<file path="src/rtl/arb_pkg.sv">
// Shared types and helpers for the round-robin channel arbiter.
package arb_pkg;

    typedef enum logic {
        IDLE  = 1'b0,
        GRANT = 1'b1
    } arb_state_t;

    localparam int unsigned HOLD_CNT_W = 16;

    // Mux select width: ceil(log2(m)), never below one bit.
    function automatic int unsigned sel_width(input int unsigned m);
        return (m <= 2) ? 1 : $clog2(m);
    endfunction

endpackage

</file>
<file path="src/rtl/rr_channel_arbiter_if.sv">
// Request/grant/select bundle between requesters and the channel arbiter.
interface rr_channel_arbiter_if
    import arb_pkg::*;
#(
    parameter int unsigned M = 4
);
    localparam int unsigned SEL_W = sel_width(M);

    logic [M-1:0]     req;
    logic             done;
    logic [M-1:0]     gnt;
    logic [SEL_W-1:0] select;
    logic             busy;
    logic             timeout;

    modport master (output req, output done,
                    input gnt, input select, input busy, input timeout);
    modport slave  (input req, input done,
                    output gnt, output select, output busy, output timeout);
endinterface

</file>
<file path="src/rtl/rr_priority_encoder.sv">
// Combinational rotate-scan: first set request starting at ptr_i and wrapping.
module rr_priority_encoder
    import arb_pkg::*;
#(
    parameter int unsigned M = 4,
    localparam int unsigned SEL_W = sel_width(M)
) (
    input  logic [M-1:0]     req_i,
    input  logic [SEL_W-1:0] ptr_i,
    output logic [SEL_W-1:0] win_c_o,
    output logic             valid_c_o
);
    logic [SEL_W-1:0] idx;

    // Scan from farthest to nearest so the closest hit to ptr_i is written last.
    always_comb begin
        win_c_o   = '0;
        valid_c_o = 1'b0;
        idx       = '0;
        for (int k = int'(M) - 1; k >= 0; k--) begin
            idx = SEL_W'((32'(ptr_i) + 32'(k)) % 32'(M));
            if (req_i[idx]) begin
                win_c_o   = idx;
                valid_c_o = 1'b1;
            end
        end
    end

endmodule

</file>
<file path="src/rtl/rr_channel_arbiter.sv">
// Round-robin owner of an M-channel mux select with registered grant/select.
// Optional forced release after HOLD_MAX cycles when ARB_TIMEOUT_EN is defined.
module rr_channel_arbiter
    import arb_pkg::*;
#(
    parameter int unsigned M        = 4,
    parameter int unsigned HOLD_MAX = 16
) (
    input  logic                 clk,
    input  logic                 rst,
    rr_channel_arbiter_if.slave  bus
);
    localparam int unsigned SEL_W = sel_width(M);

    if (M < 2 || M > 128) begin : g_bad_m
        $error("rr_channel_arbiter: M out of range");
    end
    if (HOLD_MAX < 1 || HOLD_MAX > 65535) begin : g_bad_hold
        $error("rr_channel_arbiter: HOLD_MAX out of range");
    end

    arb_state_t       state_q, state_d;
    logic [M-1:0]     gnt_q, gnt_d;
    logic [SEL_W-1:0] sel_q, sel_d;
    logic [SEL_W-1:0] ptr_q, ptr_d;
    logic             busy_q, busy_d;

    logic [M-1:0]     scan_req_c;
    logic [SEL_W-1:0] scan_ptr_c;
    logic [SEL_W-1:0] ptr_next_c;
    logic [SEL_W-1:0] win_c;
    logic             win_vld_c;
    logic             release_c;
    logic             force_c;

`ifdef ARB_TIMEOUT_EN
    logic [HOLD_CNT_W-1:0] cnt_q, cnt_d;
    logic                  timeout_q, timeout_d;

    assign force_c     = (state_q == GRANT) && (cnt_q == HOLD_CNT_W'(HOLD_MAX - 1));
    assign bus.timeout = timeout_q;
`else
    assign force_c     = 1'b0;
    assign bus.timeout = 1'b0;
`endif

    assign ptr_next_c = (sel_q == SEL_W'(M - 1)) ? '0 : sel_q + SEL_W'(1);
    assign release_c  = bus.done || !bus.req[sel_q] || force_c;

    // During a grant the scan starts past the owner and never re-picks it.
    assign scan_req_c = (state_q == GRANT) ? (bus.req & ~gnt_q) : bus.req;
    assign scan_ptr_c = (state_q == GRANT) ? ptr_next_c : ptr_q;

    rr_priority_encoder #(.M(M)) u_enc (
        .req_i     (scan_req_c),
        .ptr_i     (scan_ptr_c),
        .win_c_o   (win_c),
        .valid_c_o (win_vld_c)
    );

    always_ff @(posedge clk or posedge rst) begin
        if (rst) begin
            state_q   <= IDLE;
            gnt_q     <= '0;
            sel_q     <= '0;
            ptr_q     <= '0;
            busy_q    <= 1'b0;
`ifdef ARB_TIMEOUT_EN
            cnt_q     <= '0;
            timeout_q <= 1'b0;
`endif
        end else begin
            state_q   <= state_d;
            gnt_q     <= gnt_d;
            sel_q     <= sel_d;
            ptr_q     <= ptr_d;
            busy_q    <= busy_d;
`ifdef ARB_TIMEOUT_EN
            cnt_q     <= cnt_d;
            timeout_q <= timeout_d;
`endif
        end
    end

    always_comb begin
        state_d   = state_q;
        gnt_d     = gnt_q;
        sel_d     = sel_q;
        ptr_d     = ptr_q;
        busy_d    = busy_q;
`ifdef ARB_TIMEOUT_EN
        cnt_d     = cnt_q;
        timeout_d = 1'b0;
`endif
        unique case (state_q)
            IDLE: begin
                if (win_vld_c) begin
                    state_d = GRANT;
                    gnt_d   = M'(1) << win_c;
                    sel_d   = win_c;
                    busy_d  = 1'b1;
`ifdef ARB_TIMEOUT_EN
                    cnt_d   = '0;
`endif
                end else begin
                    gnt_d   = '0;
                    busy_d  = 1'b0;
                end
            end
            GRANT: begin
                if (release_c) begin
                    ptr_d = ptr_next_c;
`ifdef ARB_TIMEOUT_EN
                    timeout_d = force_c && !bus.done;
                    cnt_d     = '0;
`endif
                    if (win_vld_c) begin
                        gnt_d = M'(1) << win_c;
                        sel_d = win_c;
                    end else begin
                        state_d = IDLE;
                        gnt_d   = '0;
                        busy_d  = 1'b0;
                    end
                end else begin
`ifdef ARB_TIMEOUT_EN
                    cnt_d = cnt_q + HOLD_CNT_W'(1);
`endif
                end
            end
            default: begin
                state_d = IDLE;
                gnt_d   = '0;
                busy_d  = 1'b0;
            end
        endcase
    end

    assign bus.gnt    = gnt_q;
    assign bus.select = sel_q;
    assign bus.busy   = busy_q;

endmodule

</file>
<file path="src/flat_wrapper.sv">
// flat-port wrapper written by rule: the top's interface ports become plain ports
module rr_channel_arbiter_flat import arb_pkg::*;
#(
    parameter int unsigned M        = 4,
    parameter int unsigned HOLD_MAX = 16
)
  (clk, rst, bus_req, bus_done, bus_gnt, bus_select, bus_busy, bus_timeout);
  rr_channel_arbiter_if #(.M(M)) bus_i ();
  input  logic clk;
  input  logic rst;
  input wire logic [$bits(bus_i.req)-1:0] bus_req;
  input wire logic [$bits(bus_i.done)-1:0] bus_done;
  output wire logic [$bits(bus_i.gnt)-1:0] bus_gnt;
  output wire logic [$bits(bus_i.select)-1:0] bus_select;
  output wire logic [$bits(bus_i.busy)-1:0] bus_busy;
  output wire logic [$bits(bus_i.timeout)-1:0] bus_timeout;
  assign bus_i.req = bus_req;
  assign bus_i.done = bus_done;
  assign bus_gnt = bus_i.gnt;
  assign bus_select = bus_i.select;
  assign bus_busy = bus_i.busy;
  assign bus_timeout = bus_i.timeout;
  rr_channel_arbiter #(.M(M), .HOLD_MAX(HOLD_MAX)) u_core (.clk(clk), .rst(rst), .bus(bus_i));
endmodule
</file>
<file path="config.mk">
export PLATFORM = ihp-sg13g2
export DESIGN_NAME = rr_channel_arbiter_flat
export DESIGN_NICKNAME = d
export VERILOG_FILES = /design/src/rtl/arb_pkg.sv /design/src/rtl/rr_channel_arbiter_if.sv /design/src/rtl/rr_priority_encoder.sv /design/src/rtl/rr_channel_arbiter.sv /design/src/flat_wrapper.sv
export SDC_FILE = /design/constraint.sdc
export NUM_CORES = 1
export LEC_CHECK = 0
export ABC_AREA = 1
export ABC_CLOCK_PERIOD_IN_PS = 1400
export BUFFER_PORTS_ARGS = -buffer_cell sg13g2_buf_4
export CORE_AREA = 20 20 83 86
export DETAILED_ROUTE_END_ITERATION = 12
export DIE_AREA = 0 0 103 106
export MAX_ROUTING_LAYER = Metal4
export PLACE_DENSITY = 0.6
export SLEW_MARGIN = 0
export SYNTH_ARGS = -nofsm -noshare
export SYNTH_HDL_FRONTEND = slang
export SYNTH_SLANG_ARGS = --single-unit
</file>
<file path="constraint.sdc">
create_clock -name clk -period 1.4 [get_ports clk]
set_input_delay 0.35 -clock clk [delete_from_list [all_inputs] [get_ports clk]]
set_output_delay 0.35 -clock clk [all_outputs]
set_load 0.02 [all_outputs]
</file>
<file path="ihp-sg13g2_excerpts/config.mk">
# Some lines of ihp-sg13g2/config.mk
# The design's config.mk overrides what is set with ?=.
export DONT_USE_CELLS += \
sg13g2_lgcp_1 \
sg13g2_sighold \
sg13g2_slgcp_1 \
sg13g2_dfrbp_2
export IO_PLACER_V ?= Metal2
export IO_PLACER_H ?= Metal3
export CORE_MARGIN ?= 17.5
export PLACE_DENSITY ?= 0.65
export MIN_ROUTING_LAYER    ?= Metal2
export MAX_ROUTING_LAYER    ?= Metal5
</file>
<file path="ihp-sg13g2_excerpts/tech.lef">
# Some lines of ihp-sg13g2/lef/sg13g2_tech.lef
LAYER Metal2
  TYPE ROUTING ;
  DIRECTION VERTICAL ;
  PITCH 0.48 ;
  WIDTH 0.20 ;
END Metal2
LAYER Metal3
  TYPE ROUTING ;
  DIRECTION HORIZONTAL ;
  PITCH 0.42 ;
  WIDTH 0.20 ;
END Metal3
LAYER Metal4
  TYPE ROUTING ;
  DIRECTION VERTICAL ;
  PITCH 0.48 ;
  WIDTH 0.20 ;
END Metal4
LAYER Metal5
  TYPE ROUTING ;
  DIRECTION HORIZONTAL ;
  PITCH 0.42 ;
  WIDTH 0.20 ;
END Metal5
# Some lines of ihp-sg13g2/lef/sg13g2_stdcell.lef
SITE CoreSite
  CLASS CORE ;
  SIZE 0.48 BY 3.78 ;
END CoreSite
</file>
<file path="ihp-sg13g2_excerpts/setRC.tcl">
# Some lines of ihp-sg13g2/setRC.tcl
# kohm/um and pF/um, for estimates until the routed wires are extracted.
set_layer_rc -layer Metal2 -resistance 2.53519E-03 -capacitance 1.69121E-04
set_layer_rc -layer Metal3 -resistance 1.54329E-03 -capacitance 1.82832E-04
set_layer_rc -layer Metal4 -resistance 6.31424E-04 -capacitance 1.66454E-04
set_layer_rc -layer Metal5 -resistance 6.84051E-04 -capacitance 8.57431E-05
set_wire_rc -signal -resistance 2.07259E-03 -capacitance 1.73072E-04
set_wire_rc -clock -resistance 2.48603E-03 -capacitance 1.44812E-04
</file>
<file path="ihp-sg13g2_excerpts/cells.lib">
/* An excerpt, not the whole library; the values are those that the flow read. It holds, for a
   selection of cell families, the type with the most instances after synthesis of the first run.
   Some cells of the worst setup path after layout of the first run are included. Some of that
   path's arcs have their delay table, in full. The other tables are samples, cut to their first
   index points. Everything else is left out. */
/* ihp-sg13g2/lib/sg13g2_stdcell_typ_1p20V_25C.lib */
library (sg13g2_stdcell_typ_1p20V_25C) {
  delay_model : table_lookup;
  capacitive_load_unit (1,pf);
  leakage_power_unit : "1pW";
  time_unit : "1ns";
  voltage_unit : "1V";
  nom_temperature : 25;
  nom_voltage : 1.2;
  operating_conditions (sg13g2_stdcell_typ_1p20V_25C) {
    process : 1;
    temperature : 25;
    voltage : 1.2;
  }
  power_lut_template (POWER_7x7ds1) {
    variable_1 : input_transition_time;
    variable_2 : total_output_net_capacitance;
  }
  lu_table_template (TIMING_DELAY_7x7ds1) {
    variable_1 : input_net_transition;
    variable_2 : total_output_net_capacitance;
  }
  cell (sg13g2_a21oi_1) {
    area : 9.072;
    cell_leakage_power : 114.477;
    pin (Y) {
      direction : "output";
      function : "!((A1*A2)+B1)";
      internal_power () {
        related_pin : "B1";
        rise_power (POWER_7x7ds1) {
          index_1 ("0.0186, 0.0966");
          index_2 ("0.001, 0.0234");
          values ( \
            "0.00220478, 0.00264468", \
            "0.00214634, 0.00240001" \
          );
        }
      }
    }
    pin (A1) {
      direction : "input";
      capacitance : 0.00301392;
    }
    pin (A2) {
      direction : "input";
      capacitance : 0.00304949;
    }
    pin (B1) {
      direction : "input";
      capacitance : 0.00287829;
    }
  }
  cell (sg13g2_buf_1) {
    area : 7.2576;
    pin (X) {
      direction : "output";
      function : "A";
      timing () {
        related_pin : "A";
        timing_sense : positive_unate;
        timing_type : combinational;
        cell_rise (TIMING_DELAY_7x7ds1) {
          index_1 ("0.0186, 0.0966, 0.174, 0.3294, 0.6408, 1.263, 2.5074");
          index_2 ("0.001, 0.0234, 0.039, 0.0648, 0.108, 0.18, 0.3");
          values ( \
            "0.0497009, 0.115315, 0.158891, 0.230819, 0.350969, 0.551218, 0.884669", \
            "0.0829743, 0.149228, 0.192875, 0.26469, 0.385024, 0.585176, 0.91895", \
            "0.103788, 0.170779, 0.214343, 0.286279, 0.406452, 0.606907, 0.940268", \
            "0.132908, 0.202704, 0.246186, 0.317797, 0.437829, 0.63809, 0.971759", \
            "0.172056, 0.249008, 0.292117, 0.363637, 0.483223, 0.683356, 1.01661", \
            "0.224761, 0.315172, 0.358203, 0.429152, 0.5489, 0.747993, 1.08054", \
            "0.295565, 0.406667, 0.45348, 0.525325, 0.64542, 0.845755, 1.1786" \
          );
        }
      }
    }
    pin (A) {
      direction : "input";
      capacitance : 0.00226339;
    }
  }
  cell (sg13g2_inv_1) {
    area : 5.4432;
    cell_leakage_power : 63.0032;
    pin (Y) {
      direction : "output";
      function : "!(A)";
    }
    pin (A) {
      direction : "input";
      capacitance : 0.00286745;
    }
  }
  cell (sg13g2_nand2_1) {
    area : 7.2576;
    cell_leakage_power : 81.2456;
    pin (Y) {
      direction : "output";
      function : "!(A*B)";
      internal_power () {
        related_pin : "B";
        rise_power (POWER_7x7ds1) {
          index_1 ("0.0186, 0.0966, 0.174");
          index_2 ("0.001, 0.0234, 0.039");
          values ( \
            "0.00191815, 0.00206323, 0.00203896", \
            "0.00176814, 0.00192937, 0.00193448", \
            "0.00188254, 0.00186873, 0.00190522" \
          );
        }
      }
    }
    pin (A) {
      direction : "input";
      capacitance : 0.00288593;
    }
    pin (B) {
      direction : "input";
      capacitance : 0.00297812;
    }
  }
  cell (sg13g2_nand2_2) {
    area : 10.8864;
    pin (Y) {
      direction : "output";
      function : "!(A*B)";
      timing () {
        related_pin : "A";
        timing_sense : negative_unate;
        timing_type : combinational;
        cell_rise (TIMING_DELAY_7x7ds1) {
          index_1 ("0.0186, 0.0966, 0.174, 0.3294, 0.6408, 1.263, 2.5074");
          index_2 ("0.001, 0.0468, 0.078, 0.1296, 0.216, 0.36, 0.6");
          values ( \
            "0.0204448, 0.0866931, 0.130066, 0.201709, 0.321519, 0.521535, 0.854174", \
            "0.0389719, 0.129352, 0.17423, 0.246253, 0.366263, 0.566894, 0.898911", \
            "0.0479238, 0.162963, 0.213153, 0.287989, 0.408361, 0.608127, 0.94122", \
            "0.0586559, 0.215349, 0.278572, 0.365618, 0.493871, 0.696396, 1.0294", \
            "0.0700427, 0.290943, 0.376267, 0.490198, 0.644725, 0.866484, 1.20814", \
            "0.0791267, 0.387389, 0.510154, 0.665455, 0.870482, 1.14542, 1.53377", \
            "0.0791996, 0.503868, 0.678895, 0.90381, 1.19155, 1.56492, 2.05927" \
          );
        }
      }
    }
    pin (A) {
      direction : "input";
      capacitance : 0.00559162;
    }
    pin (B) {
      direction : "input";
      capacitance : 0.00571313;
    }
  }
}
</file>
# Cells and area after synthesis of the first run, for the excerpt's cell types
synth_cell_usage:
  columns: ["cell", "count", "area_um2"]
  rows:
  - ["nand2_1", 40, 290.3]
  - ["inv_1", 15, 81.6]
  - ["a21oi_1", 11, 99.8]
  - ["nand2_2", 4, 43.5]
  - ["buf_1", 1, 7.3]
  - ["other types (13)", 45, 825.6]
  - ["total", 116, 1348.1]

# Cell delays on the worst setup path of the routed design of the first run
# Extracted parasitics: loads include the wires, and delays are computed at the effective capacitance, not at the whole load.
layout_launch:
  kind: "flip-flop to flip-flop"
  launch_clk_at_ns: 0.1606
layout_path_arcs:
  columns: ["cell", "pins", "edges", "wire_delay_in_ns", "input_transition_ns", "load_pF", "arc_delay_ns", "t_out_ns"]
  rows:
  - ["dfrbpq_2", "CLK->Q", "rise->fall", 0.0000, 0.0530, 0.0314, 0.2241, 0.3847]
  - ["inv_1", "A->Y", "fall->rise", 0.0009, 0.0607, 0.0138, 0.0746, 0.4602]
  - ["nand2_1", "A->Y", "rise->fall", 0.0000, 0.0690, 0.0073, 0.0745, 0.5347]
  - ["nand3_1", "A->Y", "fall->rise", 0.0001, 0.0591, 0.0115, 0.0724, 0.6072]
  - ["buf_1", "A->X", "rise->rise", 0.0001, 0.0698, 0.0088, 0.0946, 0.7019]
  - ["nand3_1", "A->Y", "rise->fall", 0.0001, 0.0458, 0.0100, 0.1094, 0.8114]
  - ["nand3_1", "B->Y", "fall->rise", 0.0001, 0.1067, 0.0099, 0.0914, 0.9030]
  - ["nand3_1", "C->Y", "rise->fall", 0.0001, 0.0691, 0.0110, 0.1355, 1.0385]
  - ["nand2_1", "A->Y", "fall->rise", 0.0002, 0.1119, 0.0074, 0.0715, 1.1101]
  - ["nand2_1", "A->Y", "rise->fall", 0.0000, 0.0552, 0.0059, 0.0635, 1.1737]
  - ["nand2_2", "A->Y", "fall->rise", 0.0000, 0.0501, 0.0182, 0.0563, 1.2300]
  - ["nand2_1", "A->Y", "rise->fall", 0.0004, 0.0591, 0.0051, 0.0608, 1.2912]
  - ["nand2_1", "A->Y", "fall->rise", 0.0001, 0.0464, 0.0027, 0.0356, 1.3268]
layout_path_end:
  arrival_time_ns: 1.3269
  required_time_ns: 1.4500
  setup_slack_ns: 0.1232

==> results of run 1 <==
[final timing paths]
check / endpoint / slack (ns) / cells past startpoint
max: u_core.bus.gnt[1] / 0.12 / 12
min: u_core.ptr_q[1] / 0.30 / 2
max reg2reg: u_core.bus.gnt[1] / 0.12 / 12
min reg2reg: u_core.ptr_q[1] / 0.30 / 2
max in group asynchronous: u_core.bus.busy / 0.69 / 3
min in group asynchronous: u_core.bus.gnt[1] / 0.53 / 2
[what timing repair did]
action / CTS / global route
pin swaps: 1 / 1
resized for setup: 2 / 6
endpoints found under the setup margin: 3 / 5
setup buffers: 2 / 6
hold buffers: 0 / 0
[through the flow]
stage | cell area (um^2) | utilization, % | instances | power [W] | setup TNS, ns
4_1_cts | 1580 | 41.8 | 136 | 0.00174 | 0
3_3_place_gp | 1530 | 40.5 | 131 | 0.00162 | -0.205
2_1_floorplan | 1350 | - | 116 | 0.00136 | 0
5_1_grt | 1640 | 43.5 | 142 | 0.00195 | 0
3_5_place_dp | 1530 | 40.5 | 131 | 0.00162 | -0.209
6_report | 1640 | 43.5 | 142 | 0.00180 | 0
[placed cells by master (no fill, tap or decap), types with 2 or more instances in the layout]
cell             count
sg13g2_nand2_1      39
sg13g2_nor2_1        6
sg13g2_nor2_2        4
sg13g2_a21oi_1      10
sg13g2_o21ai_1       7
sg13g2_dfrbpq_1      8
sg13g2_inv_1        15
sg13g2_nor2b_1       3
sg13g2_dfrbpq_2      2
sg13g2_buf_1        11
sg13g2_nand3_1       8
sg13g2_buf_2         4
sg13g2_buf_4        14
sg13g2_nand2_2       5
[cells by family (layout without fill, tap and decap cells)]
logic type | Yosys count | count (layout) | synth area share, %
buffers and inverters | 19 | 45 | 9.96
and+or+nand+nor | 67 | 67 | 40.1
AOI/OAI and AO/OA | 19 | 19 | 13.1
DFF | 10 | 10 | 36.3
other | 1 | 1 | 0.538
[power by group through the flow]
| stage | Clock (W) | Combinational (W) | Sequential, W |
|---|---|---|---|
| after global routing | 0.000111 | 0.00118 | 0.000660 |
| after floorplan | 0 | 0.000685 | 0.000678 |
| final | 0.0000996 | 0.00105 | 0.000650 |
| after CTS | 0.000100 | 0.000992 | 0.000650 |
| after detailed placement | 0 | 0.000971 | 0.000654 |
| after global placement | 0 | 0.000963 | 0.000654 |
[state kept, by name, summed over array words and instances, names as in the netlist]
signal	cells
u_core.bus.busy	1
u_core.ptr_q	2
u_core.bus.select	2
u_core.bus.gnt	4
u_core.state_q	1
[final cells by class]
type / count / area, um^2 / share of cell area (%)
inverter: 16 / 88.9 / 5.41
clock buffer: 3 / 27.2 / 1.66
multi-input combinational: 86 / 733 / 44.6
tie: 1 / 7.26 / 0.442
sequential: 10 / 494 / 30.1
timing repair buffer: 26 / 292 / 17.8
[per-layer routing]
layer	track usage, %	part of all wire, %
Metal2	8.60	52
Metal3	5.89	46
Metal4	0	2.1
Metal5	-	0
[worst max-delay path, stage by stage, from the launching register on]
cell and delay [ns]:
sg13g2_dfrbpq_2 0.22, sg13g2_inv_1 0.07, sg13g2_nand2_1 0.07, sg13g2_nand3_1 0.07, sg13g2_buf_1 0.09, sg13g2_nand3_1 0.11, sg13g2_nand3_1 0.09, sg13g2_nand3_1 0.14
sg13g2_nand2_1 0.07, sg13g2_nand2_1 0.06, sg13g2_nand2_2 0.06, sg13g2_nand2_1 0.06, sg13g2_nand2_1 0.04
==> run metrics, run 1 <==
run status finished clean; sequential share of the synthesized area 36.3%; max-fanout violation count 0; count of different cell masters after synthesis 18; pin count of the biggest net entering global routing 9; Rel. slew slack 92.8%; drt first pass iters 4; clock network latency to the later pin of the worst-skew pair 0.16 ns; Final setup viols 0; startpoint of the worst setup timing path u_core.bus.select[0]; total half-perimeter wirelength after legalization and detailed placement 2180 um; logic gate share of total power 58.4%; net total in the final layout 151; critical path endpoint category register; clock transition at the registers of the reported paths 0.05 ns; max-slew violations 0; Reg power frac 36.1%; cell type contributing the most total cell area after synthesis sg13g2_dfrbpq_1; synthesized flop and latch total 10; Lkg Pwr 140 nW; Syn Area/Cell 11.6 um^2; routability congestion estimate 0.625; Starting Density 35.7%; number of clock sinks seen by CTS 10; worst setup slack after placement -0.0489 ns; Hold Crit Start u_core.ptr_q[1]; synthesis warning total 1; Max Fanout on Critical Path 7; fraction of layout cells with a size suffix above 1 23.2%; # fillers 244; Synthesized Nets 123; net switching component of the power 0.000754 W; average wire per standard cell 19.1 um; area share of the largest cell type after synthesis 36.3%; max_cap viols 0; critical path type reg2reg; buffers added on ports 13; Top-Level Pins 15; upper clock frequency limit 783 MHz; required time worst endpoint 1.45 ns; endpoint arrival time on the critical path 1.33 ns; GRT overflow 0; Core ar. 0.00377 mm^2; clock root buffer sg13g2_buf_2; detailed-routing wirelength on Metal2 1420 um; die width 103 um; maximum resistive drop on vdd 0.0113 V; launch point of the worst reg-to-reg path u_core.bus.select[0]; setup repair after global routing missed its margin no; Worst Hold Class reg2reg; most numerous cell types in the synthesized netlist sg13g2_nand2_1 (40), sg13g2_inv_1 (15), sg13g2_a21oi_1 (11); number of global-route vias before repair 732; number of antenna-violating nets in the routed design 0; first-pass GRT wire length 4260 um; fraction of power spent switching nets 41.8%; # DRC 0; Post-synth top flop sg13g2_dfrbpq_1; Inserted Clock Buffers 3; clock tree skew after final layout 0.000857 ns; share of the clock period used by the worst path 91.2%; via total after detailed routing 760; clock share of power 5.5%; detailed router's first-iteration violation count 41; ANT cells 0; post-layout worst setup margin 0.123 ns; Int Pwr 0.00105 W; antenna violations before repair 0; routed length on Metal4 57 um; cell area after synthesis 0.00135 mm^2; number of failing hold endpoints at the final stage 0; Tmin final 1.28 ns; total wire length 2710 um; maximum buffer depth of the clock tree 2; main area contributors after synthesis sg13g2_dfrbpq_1 (36%), sg13g2_nand2_1 (22%), sg13g2_a21oi_1 (7.4%), sg13g2_inv_1 (6.1%), sg13g2_nand3_1 (5.4%); die area 0.0109 mm^2; global router's overall resource usage 4.95%; Die Ht 106 um; maximum level of the CTS H-tree 1; Area growth syn-to-layout 21.8%; num rows 16; tap cell instance count 0; Worst Hold Margin 0.298 ns; cell with the most instances after synthesis sg13g2_nand2_1; Synth Instances 116; areal power density over the cells 1100 mW/mm^2; Setup crit start kind register; Metal3 routed wirelength 1230 um; slew at the pin with the worst max-slew slack 0.182 ns; via density per instance 5.35; TritonCTS clock tree done
(Power assumes the default switching activity.)
==> run 2, diff against run 1 <==
--- a/config.mk
+++ b/config.mk
@@ -5,14 +5,13 @@
 export SDC_FILE = /design/constraint.sdc
 export NUM_CORES = 1
 export LEC_CHECK = 0
-export ABC_AREA = 1
 export ABC_CLOCK_PERIOD_IN_PS = 1400
 export BUFFER_PORTS_ARGS = -buffer_cell sg13g2_buf_4
 export CORE_AREA = 20 20 83 86
 export DETAILED_ROUTE_END_ITERATION = 12
 export DIE_AREA = 0 0 103 106
 export MAX_ROUTING_LAYER = Metal4
-export PLACE_DENSITY = 0.6
+export PLACE_DENSITY = 0.57
 export SLEW_MARGIN = 0
 export SYNTH_ARGS = -nofsm -noshare
 export SYNTH_HDL_FRONTEND = slang
==> run 2 against run 1 <==
Clock skew grew 0.00093 ns. Combinational power shrank 40%. Fmax grew 2.1%. First-iteration DRC count shrank 29%. Routed wire length shrank 10%. Synthesized area shrank 11%. Worst setup slack gained 0.026 ns. Largest cell class unchanged. Total power shrank 23%. Global-route usage shrank 0.23 points. Count of clock-buffer cells in the layout is the same. Sequential share of layout area grew 4.9 points. Utilization shrank 6.3 points.
==> run metrics, run 2 <==
num rows 16 (unchanged); average wire per standard cell 24.8 um (+30%); number of clock sinks seen by CTS 10 (unchanged); hold-critical path depth 2 (unchanged); clock tree skew after final layout 0.00178 ns (+0.000928 ns); # fillers 242 (-0.82%); final core occ 37.3% (-6.3 points); worst setup slack after placement 0.0741 ns (+0.123 ns); area share of the largest cell type after synthesis 40.7% (+4.3 points); max-slew violations 0 (unchanged); max_cap viols 0 (unchanged); # DRC 0 (unchanged); die width 103 um (unchanged); Inserted Clock Buffers 3 (unchanged); uppermost metal layer occupied by signal nets Metal4; post-route cell area 0.00141 mm^2 (-14%); launch point of the worst reg-to-reg path u_core.bus.select[0]; fraction of layout cells with a size suffix above 1 22.4% (-0.79 points); setup repair after global routing missed its margin no; TritonCTS clock tree done; run status finished clean; FF/Latch Area 492 um^2 (-0.37%); endpoint arrival time on the critical path 1.27 ns (-0.06 ns); synthesized flop and latch total 10 (unchanged); post-layout worst setup margin 0.149 ns (+0.0262 ns); Synth Instances 81 (-30%); via density per instance 6.17 (+15%); first-pass GRT wire length 3960 um (-6.9%); critical path endpoint category register; sequential share of the synthesized area 40.7% (+4.3 points); clock transition at the registers of the reported paths 0.05 ns (about the same); critical path type reg2reg; main area contributors after synthesis sg13g2_dfrbpq_1 (41%), sg13g2_o21ai_1 (6.0%), sg13g2_inv_1 (4.5%), sg13g2_a221oi_1 (3.6%), sg13g2_nand2_1 (3.6%); share of the clock period used by the worst path 89.3% (-1.9 points); area occupied by multi-input gates 599 um^2 (-18%); number of global-route vias before repair 624 (-15%); number of failing hold endpoints at the final stage 0 (unchanged); tap cell instance count 0 (unchanged); placed standard-cell area 0.00137 mm^2 (-10%); total half-perimeter wirelength after legalization and detailed placement 2020 um (-7.3%); detailed router's first-iteration violation count 29 (-29%); Tmin final 1.25 ns (-0.0262 ns); Final setup viols 0 (unchanged); Rel. slew slack 91.0% (-1.8 points); Top-Level Pins 15 (unchanged); Worst Hold Class reg2reg; cell area after synthesis 0.00120 mm^2 (-11%); net total in the final layout 107 (-29%); synthesis warning total 1 (unchanged); routed length on Metal4 21 um (-63%); Metal3 routed wirelength 1160 um (-5.6%); total wire length 2430 um (-10%); pin count of the biggest net entering global routing 9 (unchanged); Area growth syn-to-layout 16.7%; global router's overall resource usage 4.72% (-0.23 points); Core ar. 0.00377 mm^2 (unchanged); buffers added on ports 13 (unchanged); max-fanout violation count 0 (unchanged); reg2reg end u_core.bus.gnt[2]; Post-synth top flop sg13g2_dfrbpq_1; ANT cells 0 (unchanged); max reg flops 4 (unchanged); most numerous cell types in the synthesized netlist sg13g2_dfrbpq_1 (10), sg13g2_inv_1 (10), sg13g2_o21ai_1 (8); Die Ht 106 um (unchanged); reg-to-reg setup timing slack 0.15 ns (+0.03 ns); most common cell after layout, fill and taps aside sg13g2_buf_4; clock network latency to the later pin of the worst-skew pair 0.16 ns (about the same); Hold Crit Start u_core.bus.busy; upper clock frequency limit 800 MHz (+2.1%); Endpoint, Worst Hold u_core.bus.busy; count of hold-fix buffers inserted at cts 0 (unchanged); Lkg Pwr 156 nW (+11%); areal power density over the cells 984 mW/mm^2 (-10%); antenna violations before repair 0 (unchanged); maximum level of the CTS H-tree 1 (unchanged); required time worst endpoint 1.42 ns (-0.03 ns); GRT overflow 0 (unchanged); via total after detailed routing 605 (-20%); detailed-routing wirelength on Metal2 1250 um (-12%); maximum buffer depth of the clock tree 2 (unchanged); number of antenna-violating nets in the routed design 0 (unchanged); Setup crit start kind register; Max Fanout on Critical Path 7 (unchanged); count of different cell masters after synthesis 29 (+11); clock root buffer sg13g2_buf_2; slew at the pin with the worst max-slew slack 0.226 ns (+0.0440 ns); drt first pass iters 4 (unchanged); Synthesized Nets 88 (-28%); die area 0.0109 mm^2 (unchanged); routability congestion estimate 0.622 (-0.46%); Starting Density 31.9% (-3.8 points); most frequent cells in the layout sg13g2_buf_4 (13), sg13g2_inv_1 (10), sg13g2_dfrbpq_1 (9), sg13g2_o21ai_1 (8), sg13g2_nand2_1 (6); Syn Area/Cell 14.9 um^2 (+28%); Worst Reg-to-Reg Cells 7 (-5); maximum resistive drop on vdd 0.00588 V (-48%); Post-Route Setup TNS 0 ns (unchanged); cell type contributing the most total cell area after synthesis sg13g2_dfrbpq_1
run 2: changes by cell type in the layout (fill, tap and decap cells not counted), moves of 3 or more:
cell             previous run  this run
sg13g2_inv_1               15        10
sg13g2_and2_1               0         4
sg13g2_nor3_1               0         4
sg13g2_nand3b_1             0         3
sg13g2_nor2_1               6         2
sg13g2_nand3_1              8         2
sg13g2_nand2_2              5         0
sg13g2_a221oi_1             0         3
sg13g2_a21oi_1             10         3
sg13g2_nand2_1             39         6
sg13g2_buf_1               11         4
run 2: worst max-delay path, cell delays in order (launching register included):
cell,delay (ns)
sg13g2_dfrbpq_1,0.28
sg13g2_xnor2_1,0.23
sg13g2_nand3_1,0.13
sg13g2_a21o_1,0.14
sg13g2_nand4_1,0.06
sg13g2_buf_1,0.12
sg13g2_inv_1,0.05
sg13g2_o21ai_1,0.10
run 2: where the power goes:
part           internal (W)  switching, W
logic              0.000310      0.000324
clock network     0.0000425     0.0000544
registers          0.000559     0.0000939
run 2: cells by family after synthesis:
| family | Yosys count | share of synthesized area, % |
|---|---|---|
| AOI/OAI and AO/OA | 20 | 18.1 |
| xor gates and xnor gates | 1 | 1.20 |
| buffers and inverters | 14 | 9.04 |
| DFF | 10 | 40.7 |
| muxes | 2 | 4.67 |
| other | 1 | 0.602 |
| and+or+nand+nor | 33 | 25.8 |
run 2: layout make-up:
class,instances,area share [%]
sequential,10,35.0
timing repair buffer,18,16.1
tie,1,0.516
multi-input combinational,56,42.6
clock buffer,3,1.94
inverter,10,3.87
run 2: repair_timing:
item | in CTS | in global routing
setup buffers | 0 | 1
gates resized for setup | 0 | 1
setup endpoints to repair | 0 | 2
run 2: through the flow:
stage                     hold WS [ns]  total power, W  cells
after floorplan                  0.302         0.00108     81
after global placement           0.300         0.00128     94
after detailed placement         0.311         0.00129     94
after CTS                        0.328         0.00139     97
after global routing             0.351         0.00148     98
final                            0.324         0.00138     98
run 2: how the worst max path moves through the flow:
stage | end | startpoint | slack, ns
final | u_core.bus.gnt[2] | u_core.bus.select[0] | 0.15
after global placement | u_core.bus.gnt[3] | bus_req[1] | 0.09
after detailed placement | u_core.bus.gnt[2] | bus_req[1] | 0.07
after global routing | u_core.bus.gnt[3] | u_core.bus.select[0] | 0.03
after floorplan | u_core.bus.gnt[3] | bus_req[3] | 0.25
after CTS | u_core.bus.gnt[2] | u_core.state_q | 0.12
run 2: layer usage:
metal	up-vias	GRT usage (%)
Metal3	6	5.63
Metal1	319	-
Metal2	280	8.18
Metal5	-	-
Metal4	0	0
==> run 3, diff against run 2 <==
--- a/config.mk
+++ b/config.mk
@@ -5,9 +5,10 @@
 export SDC_FILE = /design/constraint.sdc
 export NUM_CORES = 1
 export LEC_CHECK = 0
-export ABC_CLOCK_PERIOD_IN_PS = 1400
+export ABC_CLOCK_PERIOD_IN_PS = 1200
 export BUFFER_PORTS_ARGS = -buffer_cell sg13g2_buf_4
 export CORE_AREA = 20 20 83 86
+export CTS_BUF_LIST = sg13g2_buf_16
 export DETAILED_ROUTE_END_ITERATION = 12
 export DIE_AREA = 0 0 103 106
 export MAX_ROUTING_LAYER = Metal4
==> constraint.sdc (replaced) <==
create_clock -name clk -period 1.2 [get_ports clk]
set_input_delay 0.3 -clock clk [delete_from_list [all_inputs] [get_ports clk]]
set_output_delay 0.3 -clock clk [all_outputs]
set_load 0.02 [all_outputs]
==> run 3 against run 2 <==
Utilization is 6.2 points higher. Sequential share of layout area is 4.9 points lower. Via count is 7.3% higher. Routed wire length is 3.5% higher. Cell count is 12% higher. Sequential power is 15% higher. Count of clock-buffer cells in the layout stayed put. Critical path type is now in2reg. Die area stayed put. Largest power group is now combinational cells. Worst setup slack worse by 0.12 ns.
==> run metrics, run 3 (synthesis gave the netlist of run 2 again) <==
run status finished clean; via density per instance 5.90 (-4.4%); post-route cell area 0.00164 mm^2 (+17%); Post-Route Setup TNS 0 ns (unchanged); cell-by-cell listing of the critical path buf_4 -> or2_1 -> a221oi_1 -> buf_2 -> nor3_2 -> nor3_2 -> nand2_2 -> o21ai_1; ANT cells 0 (unchanged); GRT Metal3 Usage 5.89% (+0.26 points); Setup crit start kind input pin; launch point of the worst reg-to-reg path u_core.state_q; required time worst endpoint 1.19 ns (-0.23 ns); number of failing hold endpoints at the final stage 0 (unchanged); max-fanout violation count 0 (unchanged); routability congestion estimate 0.622 (+0.13%); most used routing layer in global routing Metal2; max reg flops 4 (unchanged); endpoint arrival time on the critical path 1.16 ns (-0.11 ns); clock root buffer sg13g2_buf_16; Max Fanout on Critical Path 5 (-2); maximum level of the CTS H-tree 1 (unchanged); Worst Hold Class reg2reg; TritonCTS clock tree done; max_cap viols 0 (unchanged); slew at the pin with the worst max-slew slack 0.192 ns (-0.0339 ns); total wire length 2520 um (+3.5%); Inserted Clock Buffers 3 (unchanged); number of antenna-violating nets in the routed design 0 (unchanged); post-layout worst setup margin 0.0261 ns (-0.123 ns); Worst Hold Margin 0.300 ns (-0.0234 ns); drt first pass iters 4 (unchanged); Core ar. 0.00377 mm^2 (unchanged); Final setup viols 0 (unchanged); library cell contributing the largest single delay on the critical path sg13g2_a221oi_1; startpoint of the worst setup timing path bus_req[1]; critical path endpoint category register; count of hold-fix buffers inserted at cts 0 (unchanged); Rel. slew slack 92.4% (+1.4 points); cell mode on critical path sg13g2_nor3_2; pin count of the biggest net entering global routing 9 (unchanged); upper clock frequency limit 852 MHz; delay contributed by the slowest stage of the critical path 0.19 ns (-0.09 ns); Tmin final 1.17 ns; Lkg Pwr 145 nW (-7.2%); most frequent cells in the layout sg13g2_buf_4 (14), sg13g2_buf_1 (11), sg13g2_inv_1 (10), sg13g2_o21ai_1 (8), sg13g2_dfrbpq_1 (8); areal power density over the cells 1280 mW/mm^2 (+30%); number of clock sinks seen by CTS 10 (unchanged); Die Ht 106 um (unchanged); global-route track usage on Metal4 0% (unchanged); global router's overall resource usage 5.02% (+0.30 points); worst setup slack after placement -0.0451 ns (-0.119 ns); share of the clock period used by the worst path 97.8%; clock tree skew after final layout 0.000184 ns (-0.00160 ns); setup repair after global routing missed its margin yes; max-slew violations 0 (unchanged); tap cell instance count 0 (unchanged); Hold Crit Start u_core.bus.busy; power consumption 0.00211 W (+52%); Starting Density 31.9% (unchanged); critical path type in2reg; maximum resistive drop on vdd 0.0182 V (+210%); number of global-route vias before repair 710 (+14%); Metal2 Use GR 8.83% (+0.64 points); first-pass GRT wire length 4250 um (+7.3%); clock network latency to the later pin of the worst-skew pair 0.12 ns (-0.04 ns); via total after detailed routing 649 (+7.3%); average wire per standard cell 22.9 um (-7.8%); placed standard-cell area 0.00144 mm^2 (+4.8%); # DRC 0 (unchanged); die area 0.0109 mm^2 (unchanged); detailed router's first-iteration violation count 86 (+200%); die width 103 um (unchanged); maximum buffer depth of the clock tree 2 (unchanged); GRT overflow 0 (unchanged); Area growth syn-to-layout 36.1%; clock transition at the registers of the reported paths 0.02 ns (-0.03 ns); most common cell after layout, fill and taps aside sg13g2_buf_4; buffers added on ports 13 (unchanged); num rows 16 (unchanged); total half-perimeter wirelength after legalization and detailed placement 2000 um (-1.4%); antenna violations before repair 0 (unchanged); fraction of layout cells with a size suffix above 1 28.2% (+5.7 points); Top-Level Pins 15 (unchanged); net total in the final layout 119 (+11%)
-- run 3: cell type report --
| type | instances | area (um^2) |
|---|---|---|
| repair buffers | 30 | 328 |
| multi-input cells | 56 | 621 |
| inverters | 10 | 54.4 |
| clock buffers | 3 | 136 |
| tie cells | 1 | 7.26 |
| flip-flops and latches | 10 | 494 |
| fillers | 235 | 2130 |
-- run 3: timing repair --
| item | CTS | global route |
|---|---|---|
| endpoints found under the hold margin | 0 | 0 |
| setup buffers | 0 | 6 |
| gates resized for setup | 0 | 7 |
| endpoints found under the setup margin | 0 | 6 |
-- run 3: worst paths after layout --
kind / to / slack [ns] / cells past startpoint
min in group asynchronous: u_core.bus.select[1] / 0.52 / 2
max reg2reg: u_core.bus.gnt[3] / 0.05 / 7
min: u_core.bus.busy / 0.30 / 2
max in group asynchronous: u_core.ptr_q[1] / 0.50 / 3
max: u_core.bus.gnt[3] / 0.03 / 8
min reg2reg: u_core.bus.busy / 0.30 / 2
-- run 3: worst max-delay path: cells and delay by family --
family | cells | cell delay, ns
AOI/OAI and AO/OA | 2 | 0.28
buffers and inverters | 2 | 0.21
and+or+nand+nor | 4 | 0.39
-- run 3: stage by stage --
step / util, % / std cells
after floorplan: - / 81
after global placement: 38.0 / 102
after detailed placement: 38.0 / 102
after CTS: 41.6 / 105
after global routing: 43.5 / 110
final: 43.5 / 110
-- run 3: power breakdown --
group / internal [W] / total (W) / switching, W
clock: 0.000363 / 0.000462 / 0.0000988
combinational: 0.000450 / 0.000895 / 0.000445
sequential: 0.000659 / 0.000749 / 0.0000899
total: 0.00147 / 0.00211 / 0.000634
-- run 3: per-layer routing --
layer   vias up  wire length, um
Metal4        0               22
Metal5        -                0
Metal1      344                -
Metal2      293             1370
Metal3       12             1120
